==> config.mk <==
export PLATFORM = asap7
export DESIGN_NAME = bist_controller_flat
export DESIGN_NICKNAME = d
export VERILOG_FILES = /design/src/rtl/bist_controller_if.sv /design/src/rtl/bist_controller.sv /design/src/flat_wrapper.sv
export SDC_FILE = /design/constraint.sdc
export NUM_CORES = 1
export LEC_CHECK = 0
export BUFFER_PORTS_ARGS = -buffer_cell BUFx4_ASAP7_75t_R
export CORE_AREA = 1.5 1.5 5.6 5.8
export CORNER = TC
export DETAILED_ROUTE_END_ITERATION = 8
export DIE_AREA = 0 0 7.1 7.3
export MAX_ROUTING_LAYER = M5
export SLEW_MARGIN = 40
export SYNTH_ARGS = -nofsm -noshare
export SYNTH_HDL_FRONTEND = slang
export SYNTH_SLANG_ARGS = --single-unit
==> constraint.sdc <==
# times in ps, capacitances in fF
create_clock -name clk -period 225 [get_ports clk]
set_input_delay 45 -clock clk [delete_from_list [all_inputs] [get_ports clk]]
set_output_delay 45 -clock clk [all_outputs]
set_load 2 [all_outputs]
==> src/rtl/bist_controller_if.sv <==
// Control bundle between the BIST sequencer, its pattern/address datapath
// and the system status logic.
interface bist_controller_if;
    logic error;
    logic pat_end;
    logic count_end;
    logic nxt_pat;
    logic nxt_count;
    logic tst_state;
    logic tst_pass;
    logic tst_fail;
    logic rst_count;
    logic rst_pat;

    modport master (
        input  error,
        input  pat_end,
        input  count_end,
        output nxt_pat,
        output nxt_count,
        output tst_state,
        output tst_pass,
        output tst_fail,
        output rst_count,
        output rst_pat
    );

    modport slave (
        output error,
        output pat_end,
        output count_end,
        input  nxt_pat,
        input  nxt_count,
        input  tst_state,
        input  tst_pass,
        input  tst_fail,
        input  rst_count,
        input  rst_pat
    );
endinterface

==> src/rtl/bist_controller.sv <==
// RAM BIST sequencer: walks every (pattern, address) pair and latches a
// sticky pass/fail verdict. Moore FSM with registered outputs.
module bist_controller #(
    parameter int START_DELAY = 2
) (
    input  logic               clk,
    input  logic               rst,
    bist_controller_if.master  bus
);
    localparam int CW = (START_DELAY < 1) ? 1 : $clog2(START_DELAY + 1);

    typedef enum logic [2:0] {
        INIT     = 3'd0,
        TEST     = 3'd1,
        NEXT_PAT = 3'd2,
        PASS     = 3'd3,
        FAIL     = 3'd4
    } state_t;

    state_t        state;
    state_t        nxt;
    logic [CW-1:0] cnt;
    logic [CW-1:0] cnt_nxt;

    always_comb begin
        nxt     = state;
        cnt_nxt = '0;
        if (!rst) begin
            nxt = INIT;
        end else begin
            case (state)
                INIT: begin
                    if (cnt == CW'(START_DELAY)) begin
                        nxt = TEST;
                    end else begin
                        cnt_nxt = cnt + CW'(1);
                    end
                end
                TEST: begin
                    if (bus.error) begin
                        nxt = FAIL;
                    end else if (bus.count_end && bus.pat_end) begin
                        nxt = PASS;
                    end else if (bus.count_end) begin
                        nxt = NEXT_PAT;
                    end
                end
                // Compare data is not valid while the pattern advances.
                NEXT_PAT: nxt = TEST;
                PASS:     nxt = PASS;
                FAIL:     nxt = FAIL;
                default:  nxt = INIT;
            endcase
        end
    end

    // Outputs are decoded from the next state so they line up with it.
    always_ff @(posedge clk) begin
        state         <= nxt;
        cnt           <= cnt_nxt;
        bus.nxt_pat   <= (nxt == NEXT_PAT);
        bus.nxt_count <= (nxt == TEST);
        bus.tst_state <= (nxt == TEST) || (nxt == NEXT_PAT);
        bus.tst_pass  <= (nxt == PASS);
        bus.tst_fail  <= (nxt == FAIL);
        bus.rst_count <= (nxt == INIT) || (nxt == NEXT_PAT);
        bus.rst_pat   <= (nxt == INIT);
    end
endmodule

==> src/flat_wrapper.sv <==
// flat-port wrapper written by rule: the top's interface ports become plain ports
module bist_controller_flat 
#(
    parameter int START_DELAY = 2
)
  (clk, rst, bus_error, bus_pat_end, bus_count_end, bus_nxt_pat, bus_nxt_count, bus_tst_state, bus_tst_pass, bus_tst_fail, bus_rst_count, bus_rst_pat);
  bist_controller_if bus_i ();
  input  logic clk;
  input  logic rst;
  input wire logic [$bits(bus_i.error)-1:0] bus_error;
  input wire logic [$bits(bus_i.pat_end)-1:0] bus_pat_end;
  input wire logic [$bits(bus_i.count_end)-1:0] bus_count_end;
  output wire logic [$bits(bus_i.nxt_pat)-1:0] bus_nxt_pat;
  output wire logic [$bits(bus_i.nxt_count)-1:0] bus_nxt_count;
  output wire logic [$bits(bus_i.tst_state)-1:0] bus_tst_state;
  output wire logic [$bits(bus_i.tst_pass)-1:0] bus_tst_pass;
  output wire logic [$bits(bus_i.tst_fail)-1:0] bus_tst_fail;
  output wire logic [$bits(bus_i.rst_count)-1:0] bus_rst_count;
  output wire logic [$bits(bus_i.rst_pat)-1:0] bus_rst_pat;
  assign bus_i.error = bus_error;
  assign bus_i.pat_end = bus_pat_end;
  assign bus_i.count_end = bus_count_end;
  assign bus_nxt_pat = bus_i.nxt_pat;
  assign bus_nxt_count = bus_i.nxt_count;
  assign bus_tst_state = bus_i.tst_state;
  assign bus_tst_pass = bus_i.tst_pass;
  assign bus_tst_fail = bus_i.tst_fail;
  assign bus_rst_count = bus_i.rst_count;
  assign bus_rst_pat = bus_i.rst_pat;
  bist_controller #(.START_DELAY(START_DELAY)) u_core (.clk(clk), .rst(rst), .bus(bus_i));
endmodule
Word-level counts from Yosys, hierarchy flattened
Index checks and enable logic that the tools add are counted.
{"block": "totals", "register_bits": 12, "in_bits": 5, "out_inout_bits": 7, "word_cells": 33}
{"block": "op_classes", "add_sub_neg": 1, "eq_ne": 9, "n_mux": 6, "bitwise": 2, "n_reduce_logical": 6}
{"op": "$mux W3", "n": 5}
{"op": "$pmux W3 S5", "n": 1}
{"op": "$eq A3 B2 Y1 const B", "n": 4}
{"op": "$eq A3 B1 Y1 const B", "n": 2}
{"op": "$eq A3 B3 Y1 const B", "n": 2}
{"op": "$logic_not A3 Y1", "n": 2}
{"op": "$reduce_or A3 Y1", "n": 1}
{"op": "$add A2 B1 Y2 const B", "n": 1}
{"op": "$eq A2 B2 Y1 const B", "n": 1}
{"op": "$logic_or A1 B1 Y1", "n": 2}
{"op": "$not A1 Y1", "n": 2}
{"op": "$logic_and A1 B1 Y1", "n": 1}

Longest topological paths before layout
Gate-level depths: netlist of run 1.
{"block": "depth", "depth_word": 7, "ltp_mapped": 5, "depth_no_buf": 5}

Worst setup path after synthesis of run 1
No wires, ideal clock.
{"block": "synth_path", "path_type": "reg-to-reg", "start": "register u_core.state[0]", "end": "register, netlist name u_core.bus.tst_state", "setup_ps": 15.7, "arrival_ps": 186.6, "t_required_ps": 209.3, "path_slack_ps": 22.7, "stages_incl_launch_ff": 6, "path_buffers": 0, "period_less_slack_ps": 202.3, "cell_sequence": "DFFHQNx1 -> INVx2 -> OA211x2 -> OA31x2 -> AND3x2 -> OR2x2"}
{"block": "synth_via", "elab_chain_len": 7, "word_cells_on_any_way": 14, "cone_classes": "eq/ne: 6; mux: 6; reduce/logical: 2"}
{"item": "start, declared", "line_no": "bist_controller.sv:20", "text": "state_t state;"}
{"item": "start signal, assigned", "line_no": "bist_controller.sv:59", "text": "state <= nxt;"}
{"item": "$mux W3", "line_no": "bist_controller.sv:44", "text": "end else if (bus.count_end) begin"}
{"item": "$mux W3", "line_no": "bist_controller.sv:42", "text": "end else if (bus.count_end && bus.pat_end) begin"}
{"item": "$mux W3", "line_no": "bist_controller.sv:40", "text": "if (bus.error) begin"}
{"item": "$pmux W3 S5 *", "line_no": "bist_controller.sv:31", "text": "case (state)"}
{"item": "$mux W3 *", "line_no": "bist_controller.sv:28", "text": "if (!rst) begin"}
{"item": "$eq A3 B1 Y1 / $eq A3 B2 Y1 (equally long branches)", "line_no": "bist_controller.sv:63", "text": "bus.tst_state <= (nxt == TEST) || (nxt == NEXT_PAT);"}
{"item": "$logic_or A1 B1 Y1 *", "line_no": "bist_controller.sv:63"}
Every way passes the cells marked *; elsewhere a longest branch is shown, timed or not.
A chain may end at the register's enable or synchronous reset.

Worst setup path after layout of run 1
{"block": "layout_path", "start": "register u_core.state[0]", "end": "register, netlist name u_core.bus.tst_state"}
{"block": "layout_via", "elab_chain_len": 7, "word_cells_on_any_way": 14, "cone_classes": "eq/ne: 6; mux: 6; reduce/logical: 2"}
{"item": "$mux W3", "line_no": "bist_controller.sv:44"}
{"item": "$mux W3", "line_no": "bist_controller.sv:42"}
{"item": "$mux W3", "line_no": "bist_controller.sv:40"}
{"item": "$pmux W3 S5 *", "line_no": "bist_controller.sv:31"}
{"item": "$mux W3 *", "line_no": "bist_controller.sv:28"}
{"item": "$eq A3 B1 Y1 / $eq A3 B2 Y1 (equally long branches)", "line_no": "bist_controller.sv:63"}
{"item": "$logic_or A1 B1 Y1 *", "line_no": "bist_controller.sv:63"}
Marks and branches as above.

==> impl_metrics.tcl, run 1 <==
set metrics [dict create \
    startpoint_type "flip-flop" \
    startpoint "u_core.state[0]$_DFF_P_" \
    cap_violations 0 \
    grt_pass1_vias 355 \
    die-area_um2 51.8 \
    nFillCells 83 \
    clockRootBuffer "BUFx2" \
    clk_latency_ps 40 \
    ctsHoldBuffers 0 \
    die_width_um 7.10 \
    clk_pin_slew_ps 20 \
    reg2regPathDepth 5 \
    final_design_area_no_fill_um2 8.44 \
    layout_setup_ws_ps 12.8 \
    worstMarginPinSlew_ps 52.8 \
    dr_wl_m3_um 32 \
    critPathCaptureType "flip-flop" \
    ys_warn_count 1 \
    vias 350 \
    h-tree-depth 1 \
    cts_buffers 3 \
    hold_path_class "input pin to flip-flop" \
    p_sw_share_pct 24.1 \
    wl_m4_um 7 \
    min_period_ps 212 \
    synth_top_area_cell "DFFHQNx1" \
    wl_per_cell_um 0.899 \
    track_usage_pct 3.08 \
    worstPathMaxFanout 6 \
    die_height_um 7.30 \
    drc 0 \
    final_common_cell "INVx1" \
    cp.arrival_ps 241 \
    synth_area_leaders "DFFHQNx1 52%, INVx1 9.2%, NOR3x2 4.7%" \
    nets 65 \
    crit_type "flip-flop to flip-flop" \
    grt_pass1_wl_um 139 \
    place_area_um2 8.15 \
    postCtsSetupBuffers 0 \
    finalCritPeriodShare_pct 94.3 \
    via_per_inst 3.93 \
    wirelength_um 80 \
    drt_iter0_drc 4 \
    skew_ps 2.43 \
    slew_headroom_pct 83.5 \
    cts_tree "built" \
    port-buffer-count 11 \
    p_int_uw 94.3 \
    clkPwrFrac_pct 29.4 \
    ir_worst_vdd_mv 3.28 \
    dp_slack_ps 15.4 \
    outcome "complete, no violations" \
    areaGrowthSynthToFinish_pct 37.2 \
    finalHoldViolCount 0 \
    wl_m2_um 34 \
    synth-seq-area-share_pct 52.1 \
    hold_start "rst" \
    rsz0062_at_grt "no" \
    num_antenna_cells 0 \
    ctsResizeCount 0 \
    crit_required_ps 254 \
    synth_area_um2 6.15 \
    rr_startpoint "u_core.state[0]$_DFF_P_" \
    synthCells 44 \
    whs_ps 32.2 \
    synth.avg_cell_area_um2 0.140 \
    cts.sinks 11 \
    seqPwrFrac_pct 54.4 \
    syn_nets 49 \
    hold_depth 2 \
    drt_first_pass_iters 2 \
    start_util_pct 37.5 \
    grt_max_degree 7 \
    fmax_mhz 4710 \
    p_per_area_nw_per_um2 14700 \
    synth_seq_cells 11 \
    tns_ps 0 \
    io_pins 12 \
    num_rows 15 \
    drive_gt1_share_pct 47.5 \
    setup_viol 0 \
    power.static_leakage_nw 7.75 \
    maxSlewViolCount 0 \
    clk_path_buf_depth 2 \
    mostFrequentLayoutCells "13 x INVx1, 11 x BUFx4, 11 x DFFHQNx1" \
    synth.distinct_cells 18 \
    synth_top_area_share_pct 52.1 \
    gr-total-overflow 0 \
    place_hpwl_um 69.6 \
    gp_congestion 0.501 \
    postRouteAntennaNets 0 \
    switchingPower_uw 30.0 \
    p_comb_share_pct 16.1 \
    coreArea_um2 16.4 \
]
## logic make-up (layout without fill, tap and decap cells)
kind of cell / after synthesis / after routing / synth area share, %
AO/OA/AOI/OAI: 4 / 4 / 8.53
buffers and inverters: 14 / 29 / 10.2
flip-flops: 11 / 11 / 52.1
AND/OR/NAND/NOR: 15 / 15 / 29.1
## sequential cells by signal, summed over array words and instances (netlist names)
| signal | count |
|---|---|
| u_core.bus.rst_pat | 1 |
| u_core.bus.nxt_count | 1 |
| u_core.bus.nxt_pat | 1 |
| u_core.bus.tst_pass | 1 |
| u_core.state | 3 |
| u_core.cnt | 2 |
| u_core.bus.rst_count | 1 |
| u_core.bus.tst_state | 1 |
## per-stage QoR
| step | utilization [%] | power, mW | std cells |
|---|---|---|---|
| floorplan | - | 0.0829 | 44 |
| global placement | 49.7 | 0.0901 | 85 |
| detailed placement | 49.7 | 0.0902 | 85 |
| CTS | 51.5 | 0.125 | 89 |
| global route | 51.5 | 0.128 | 89 |
| finish | 51.5 | 0.124 | 89 |
## worst paths after layout
kind | slack (ps) | endpoint
min reg2reg | 65 | u_core.cnt[0]$_SDFF_PP0_
max | 13 | u_core.bus.tst_state$_DFF_P_
min | 32 | u_core.bus.nxt_count$_DFF_P_
max reg2reg | 13 | u_core.bus.tst_state$_DFF_P_
## Yosys cell counts
| master | number |
|---|---|
| OR3x2 | 1 |
| AND2x4 | 1 |
| OA31x2 | 1 |
| AND5x1 | 2 |
| NOR3x1 | 1 |
| AND3x1 | 2 |
| NOR2x2 | 1 |
| NOR3x2 | 1 |
| AND2x2 | 3 |
| DFFHQNx1 | 11 |
| AND3x2 | 1 |
| NOR2x1 | 1 |
| INVx2 | 1 |
| OR2x2 | 1 |
| OA211x2 | 1 |
| OA21x2 | 1 |
| INVx1 | 13 |
| AO21x1 | 1 |
## cell type report
class	instances	area, um2	area share (%)
clock buffers	4	0.292	3.45
well taps	30	0.875	10.4
inverters	14	0.627	7.43
multi-input cells	19	2.32	27.5
repair buffers	11	1.12	13.3
flip-flops and latches	11	3.21	38.0
## power groups by stage
stage               Sequential, mW  Combinational [mW]  Clock [mW]
finish                      0.0676              0.0201      0.0366
global route                0.0677              0.0210      0.0390
CTS                         0.0676              0.0203      0.0370
detailed placement          0.0699              0.0203           0
global placement            0.0698              0.0202           0
floorplan                   0.0696              0.0133           0
## metal layers
metal	up-vias	track usage [%]	share of wire, %
M1	164	-	-
M4	11	1.70	8.8
M6	0	-	0
M5	0	2.12	6.3
M2	156	3.94	43
M3	19	4.10	40
M7	-	-	0
## critical path, stage by stage, from the launching register on
cell,delay (ps)
DFFHQNx1,71
INVx2,15
OA211x2,29
OA31x2,35
AND3x2,32
OR2x2,19
(Power assumes the default switching activity.)
==> inputs of run 2 (changes only) <==
--- a/config.mk
+++ b/config.mk
@@ -6,11 +6,14 @@
 export NUM_CORES = 1
 export LEC_CHECK = 0
 export BUFFER_PORTS_ARGS = -buffer_cell BUFx4_ASAP7_75t_R
-export CORE_AREA = 1.5 1.5 5.6 5.8
+export CELL_PAD_IN_SITES_DETAIL_PLACEMENT = 1
+export CELL_PAD_IN_SITES_GLOBAL_PLACEMENT = 1
+export CORE_MARGIN = 1.5
+export CORE_UTILIZATION = 38
 export CORNER = TC
 export DETAILED_ROUTE_END_ITERATION = 8
-export DIE_AREA = 0 0 7.1 7.3
 export MAX_ROUTING_LAYER = M5
+export PLACE_DENSITY_LB_ADDON = 0.1
 export SLEW_MARGIN = 40
 export SYNTH_ARGS = -nofsm -noshare
 export SYNTH_HDL_FRONTEND = slang
==> run 2 against run 1 <==
Effect of this change: clock skew grew 0.39 ps; routed wire length grew 30%; setup slack gained 0.97 ps; critical path type unchanged; largest power group unchanged; combinational power is essentially flat; largest cell class unchanged.
==> impl_metrics.tcl, run 2 (synthesized netlist as in run 1, its figures left out) <==
set metrics [dict create \
    grt_pass1_vias 410 \
    drc 0 \
    crit_type "flip-flop to flip-flop" \
    gp_congestion 0.504 \
    hold_path_class "input pin to flip-flop" \
    num_rows 14 \
    outcome "complete, no violations" \
    die_width_um 7.02 \
    postCtsSetupBuffers 0 \
    finalCritPeriodShare_pct 93.9 \
    clockRootBuffer "BUFx2" \
    drt_iter0_drc 4 \
    cap_violations 0 \
    cts.sinks 11 \
    drive_gt1_share_pct 47.5 \
    num_antenna_cells 0 \
    multiInputGateArea_um2 2.32 \
    areaGrowthSynthToFinish_pct 36.3 \
    wl_m4_um 12 \
    die_height_um 7.02 \
    nets 65 \
    dp_cells 83 \
    power.static_leakage_nw 7.75 \
    tns_ps 0 \
    ir_worst_vdd_mv 3.96 \
    ctsResizeCount 0 \
    worstMarginPinSlew_ps 53.0 \
    mostFrequentLayoutCells "13 x INVx1, 11 x BUFx4, 11 x DFFHQNx1" \
    track_usage_pct 4.01 \
    critPathCaptureType "flip-flop" \
    postRouteAntennaNets 0 \
    maxSlewViolCount 0 \
    worstPathMaxFanout 6 \
    cts_buffers 3 \
    slew_headroom_pct 83.4 \
    gr-total-overflow 0 \
    regToRegSetupSlack_ps 14 \
    coreArea_um2 15.1 \
    seq_area_um2 3.21 \
    grt_pass1_wl_um 185 \
    drt_first_pass_iters 2 \
    wl_per_cell_um 1.20 \
    clk_latency_ps 39 \
    die-area_um2 49.3 \
    fin_util_pct 55.5 \
    p_per_area_nw_per_um2 14800 \
    min_period_ps 211 \
    cts_tree "built" \
    h-tree-depth 1 \
    port-buffer-count 11 \
    wl_m2_um 41 \
    start_util_pct 40.7 \
    clk_path_buf_depth 2 \
    cp.arrival_ps 242 \
    skew_ps 2.82 \
    setup_viol 0 \
    dr_wl_m3_um 47 \
    ctsHoldBuffers 0 \
    nFillCells 117 \
    startpoint_type "flip-flop" \
    final_cell_count_no_fill 87 \
    via_per_inst 4.52 \
    largest_reg_flops 3 \
    top_regs "u_core.state: 3 flops, u_core.cnt: 2 flops" \
    io_pins 12 \
    vias 393 \
    wirelength_um 104 \
    rsz0062_at_grt "no" \
    clk_pin_slew_ps 21 \
    largest_register "u_core.state" \
    fmax_mhz 4740 \
    crit_required_ps 256 \
    grt_max_degree 7 \
    place_hpwl_um 89.2 \
    finalHoldViolCount 0 \
    final_common_cell "INVx1" \
]
## run 2: routing by layer
metal | up-vias | GRT usage (%) | part of all wire, %
M1 | 164 | - | -
M2 | 202 | 5.60 | 39
M3 | 22 | 5.75 | 45
M4 | 5 | 2.61 | 12
M5 | 0 | 1.28 | 2.9
M6 | 0 | - | 0
M7 | - | - | 0
## run 2: power by group
| group | leakage (nW) | internal [mW] | switching (mW) |
|---|---|---|---|
| registers | 2.42 | 0.0650 | 0.00274 |
| logic | 5.05 | 0.0114 | 0.00896 |
| clock network | 0.273 | 0.0180 | 0.0181 |
| total | 7.75 | 0.0944 | 0.0298 |
## run 2: path summary, 6_finish.rpt
check	cells past startpoint	startpoint	endpoint
min reg2reg	1	u_core.cnt[0]$_SDFF_PP0_	u_core.cnt[0]$_SDFF_PP0_
max reg2reg	5	u_core.state[0]$_DFF_P_	u_core.bus.tst_state$_DFF_P_
max	5	u_core.state[0]$_DFF_P_	u_core.bus.tst_state$_DFF_P_
min	2	rst	u_core.bus.nxt_count$_DFF_P_
## run 2: critical path, cell delays in order (launching register included)
cell      delay [ps]
DFFHQNx1          71
INVx2             15
OA211x2           29
OA31x2            35
AND3x2            32
OR2x2             19
## run 2: cell type report
type,count,area share [%]
repair buffers,11,13.4
flip-flops and latches,11,38.3
inverters,14,7.48
clock buffers,4,3.48
well taps,28,9.74
multi-input cells,19,27.7
## run 2: metrics by stage
| stage | hold WS [ps] | instance area (um2) | setup WS (ps) | power (mW) |
|---|---|---|---|---|
| finish | 32.0 | 8.38 | 13.8 | 0.124 |
| global route | 29.6 | 8.38 | 9.24 | 0.129 |
| CTS | 31.6 | 8.38 | 14.4 | 0.125 |
| detailed placement | 64.8 | 8.09 | 14.7 | 0.0905 |
| global placement | 63.3 | 8.09 | 17.2 | 0.0900 |
| floorplan | 48.9 | 6.15 | 22.7 | 0.0829 |
==> inputs of run 3 (changes only) <==
--- a/config.mk
+++ b/config.mk
@@ -8,10 +8,10 @@
 export BUFFER_PORTS_ARGS = -buffer_cell BUFx4_ASAP7_75t_R
 export CELL_PAD_IN_SITES_DETAIL_PLACEMENT = 1
 export CELL_PAD_IN_SITES_GLOBAL_PLACEMENT = 1
-export CORE_MARGIN = 1.5
-export CORE_UTILIZATION = 38
+export CORE_AREA = 1.5 1.5 5.6 5.8
 export CORNER = TC
 export DETAILED_ROUTE_END_ITERATION = 8
+export DIE_AREA = 0 0 7.1 7.3
 export MAX_ROUTING_LAYER = M5
 export PLACE_DENSITY_LB_ADDON = 0.1
 export SLEW_MARGIN = 40
==> constraint.sdc (replaced) <==
# times in ps, capacitances in fF
create_clock -name clk -period 260 [get_ports clk]
set_input_delay 52 -clock clk [delete_from_list [all_inputs] [get_ports clk]]
set_output_delay 52 -clock clk [all_outputs]
set_load 2 [all_outputs]
==> run 3 against run 2 <==
Effect of this change: non-clock buffer count stayed put; routed wire length unchanged; first-iteration DRC count increased by 100%; clock skew up 0.19 ps; count of clock-buffer cells in the layout unchanged; critical path type unchanged; critical endpoint unchanged.
==> impl_metrics.tcl, run 3 (synthesized netlist as in run 1, its figures left out) <==
set metrics [dict create \
    start_util_pct 37.5 \
    clk_latency_ps 41 \
    finalCritPeriodShare_pct 82.7 \
    p_sw_share_pct 22.6 \
    grt_pass1_vias 425 \
    io_pins 12 \
    port-buffer-count 11 \
    clk_pin_slew_ps 23 \
    largest_reg_flops 3 \
    critPathCaptureType "flip-flop" \
    dp_cells 85 \
    final_design_area_no_fill_um2 8.57 \
    seqPwrFrac_pct 48.3 \
    cts_buffers 3 \
    cap_violations 0 \
    track_usage_pct 4.04 \
    rsz0062_at_grt "no" \
    crit_type "flip-flop to flip-flop" \
    crit_buf_inv 1 \
    setup_viol 0 \
    crit_chain "INVx2 > OA211x2 > OA31x2 > AND3x2 > OR2x2" \
    dr_wl_m3_um 44 \
    cp.depth 5 \
    final_cell_count_no_fill 89 \
    wl_m4_um 10 \
    reg2regPathDepth 5 \
    clockRootBuffer "BUFx2" \
    slew_headroom_pct 83.0 \
    p_per_area_nw_per_um2 14100 \
    outcome "complete, no violations" \
    skew_ps 3.01 \
    cp.arrival_ps 244 \
    startpoint_type "flip-flop" \
    gr-total-overflow 0 \
    ir_worst_vdd_mv 2.54 \
    crit_required_ps 289 \
    grt_max_degree 8 \
    wirelength_um 104 \
    startpoint "u_core.state[0]$_DFF_P_" \
    worstMarginPinSlew_ps 54.4 \
    ctsResizeCount 0 \
    power.static_leakage_nw 7.99 \
    crit_end "u_core.bus.tst_state$_DFF_P_" \
    cp_slowest_cell "DFFHQNx1" \
    regToRegSetupSlack_ps 45 \
    postRouteAntennaNets 0 \
    postCtsSetupBuffers 0 \
    h-tree-depth 1 \
    min_period_ps 215 \
    hold_depth 2 \
    p_comb_share_pct 14.4 \
    wl_m2_um 43 \
    place_area_um2 8.15 \
    worstPathMaxFanout 6 \
    switchingPower_uw 27.4 \
    ctsHoldBuffers 0 \
    die_height_um 7.30 \
    drt_iter0_drc 8 \
    num_rows 15 \
    areaGrowthSynthToFinish_pct 39.3 \
    wl_per_cell_um 1.17 \
    grt_pass1_wl_um 189 \
    nets 65 \
    clkPwrFrac_pct 37.3 \
    num_antenna_cells 0 \
    fmax_mhz 4650 \
    clk_path_buf_depth 2 \
    slowest_delay_ps 72 \
    via_per_inst 3.99 \
    fin_util_pct 52.3 \
    place_hpwl_um 91.1 \
    drive_gt1_share_pct 47.5 \
    top_regs "u_core.state: 3 flops, u_core.cnt: 2 flops" \
    maxSlewViolCount 0 \
    drc 0 \
    cts_tree "built" \
    p_int_uw 93.8 \
    die-area_um2 51.8 \
    largest_register "u_core.state" \
    vias 355 \
    coreArea_um2 16.4 \
    tns_ps 0 \
    final_common_cell "INVx1" \
    gp_congestion 0.504 \
    cts.sinks 11 \
    crit_family "flip-flops" \
    die_width_um 7.10 \
    rr_startpoint "u_core.state[0]$_DFF_P_" \
    r2r_end "u_core.bus.tst_state$_DFF_P_" \
    finalHoldViolCount 0 \
    hold_path_class "input pin to flip-flop" \
    drt_first_pass_iters 3 \
    mostFrequentLayoutCells "13 x INVx1, 11 x BUFx4, 11 x DFFHQNx1" \
]
run 3: layer usage:
metal	part of all wire (%)	track usage, %
M6	0	-
M2	41	6.13
M4	9.6	1.95
M5	5.8	1.95
M3	42	5.36
M7	0	-
run 3: power groups by stage:
stage	clock network [mW]	logic, mW	registers (mW)
after floorplan	0	0.0115	0.0602
after global placement	0	0.0174	0.0604
after detailed placement	0	0.0178	0.0606
after CTS	0.0456	0.0178	0.0586
after global routing	0.0472	0.0185	0.0588
final	0.0452	0.0175	0.0585
run 3: through the flow:
step | hold slack, ps | power (mW) | setup WS, ps
2_1_floorplan | 55.9 | 0.0717 | 57.7
3_3_place_gp | 63.0 | 0.0779 | 47.5
3_5_place_dp | 63.9 | 0.0784 | 44.0
4_1_cts | 39.0 | 0.122 | 43.7
5_1_grt | 37.6 | 0.125 | 37.9
6_report | 39.1 | 0.121 | 45.0
run 3: layout make-up:
cell class / count / area (um2)
Clock buffer: 4 / 0.423
Timing Repair Buffer: 11 / 1.12
Fill cell: 121 / 7.83
Inverter: 14 / 0.627
Multi-Input combinational cell: 19 / 2.32
Tap cell: 30 / 0.875
Sequential cell: 11 / 3.21
run 3: worst min-delay path by stage:
| stage | startpoint | endpoint | slack (ps) |
|---|---|---|---|
| floorplan | rst | u_core.bus.nxt_count$_DFF_P_ | 56 |
| finish | rst | u_core.bus.nxt_count$_DFF_P_ | 39 |
| CTS | rst | u_core.bus.nxt_count$_DFF_P_ | 39 |
| global placement | u_core.cnt[0]$_SDFF_PP0_ | u_core.cnt[0]$_SDFF_PP0_ | 63 |
| global route | rst | u_core.bus.nxt_count$_DFF_P_ | 38 |
| detailed placement | u_core.cnt[0]$_SDFF_PP0_ | u_core.cnt[0]$_SDFF_PP0_ | 64 |
run 3: worst register-to-register path, stage delays in order, from the launching register on:
cell and delay (ps):
DFFHQNx1 72, INVx2 16, OA211x2 29, OA31x2 35, AND3x2 33, OR2x2 19
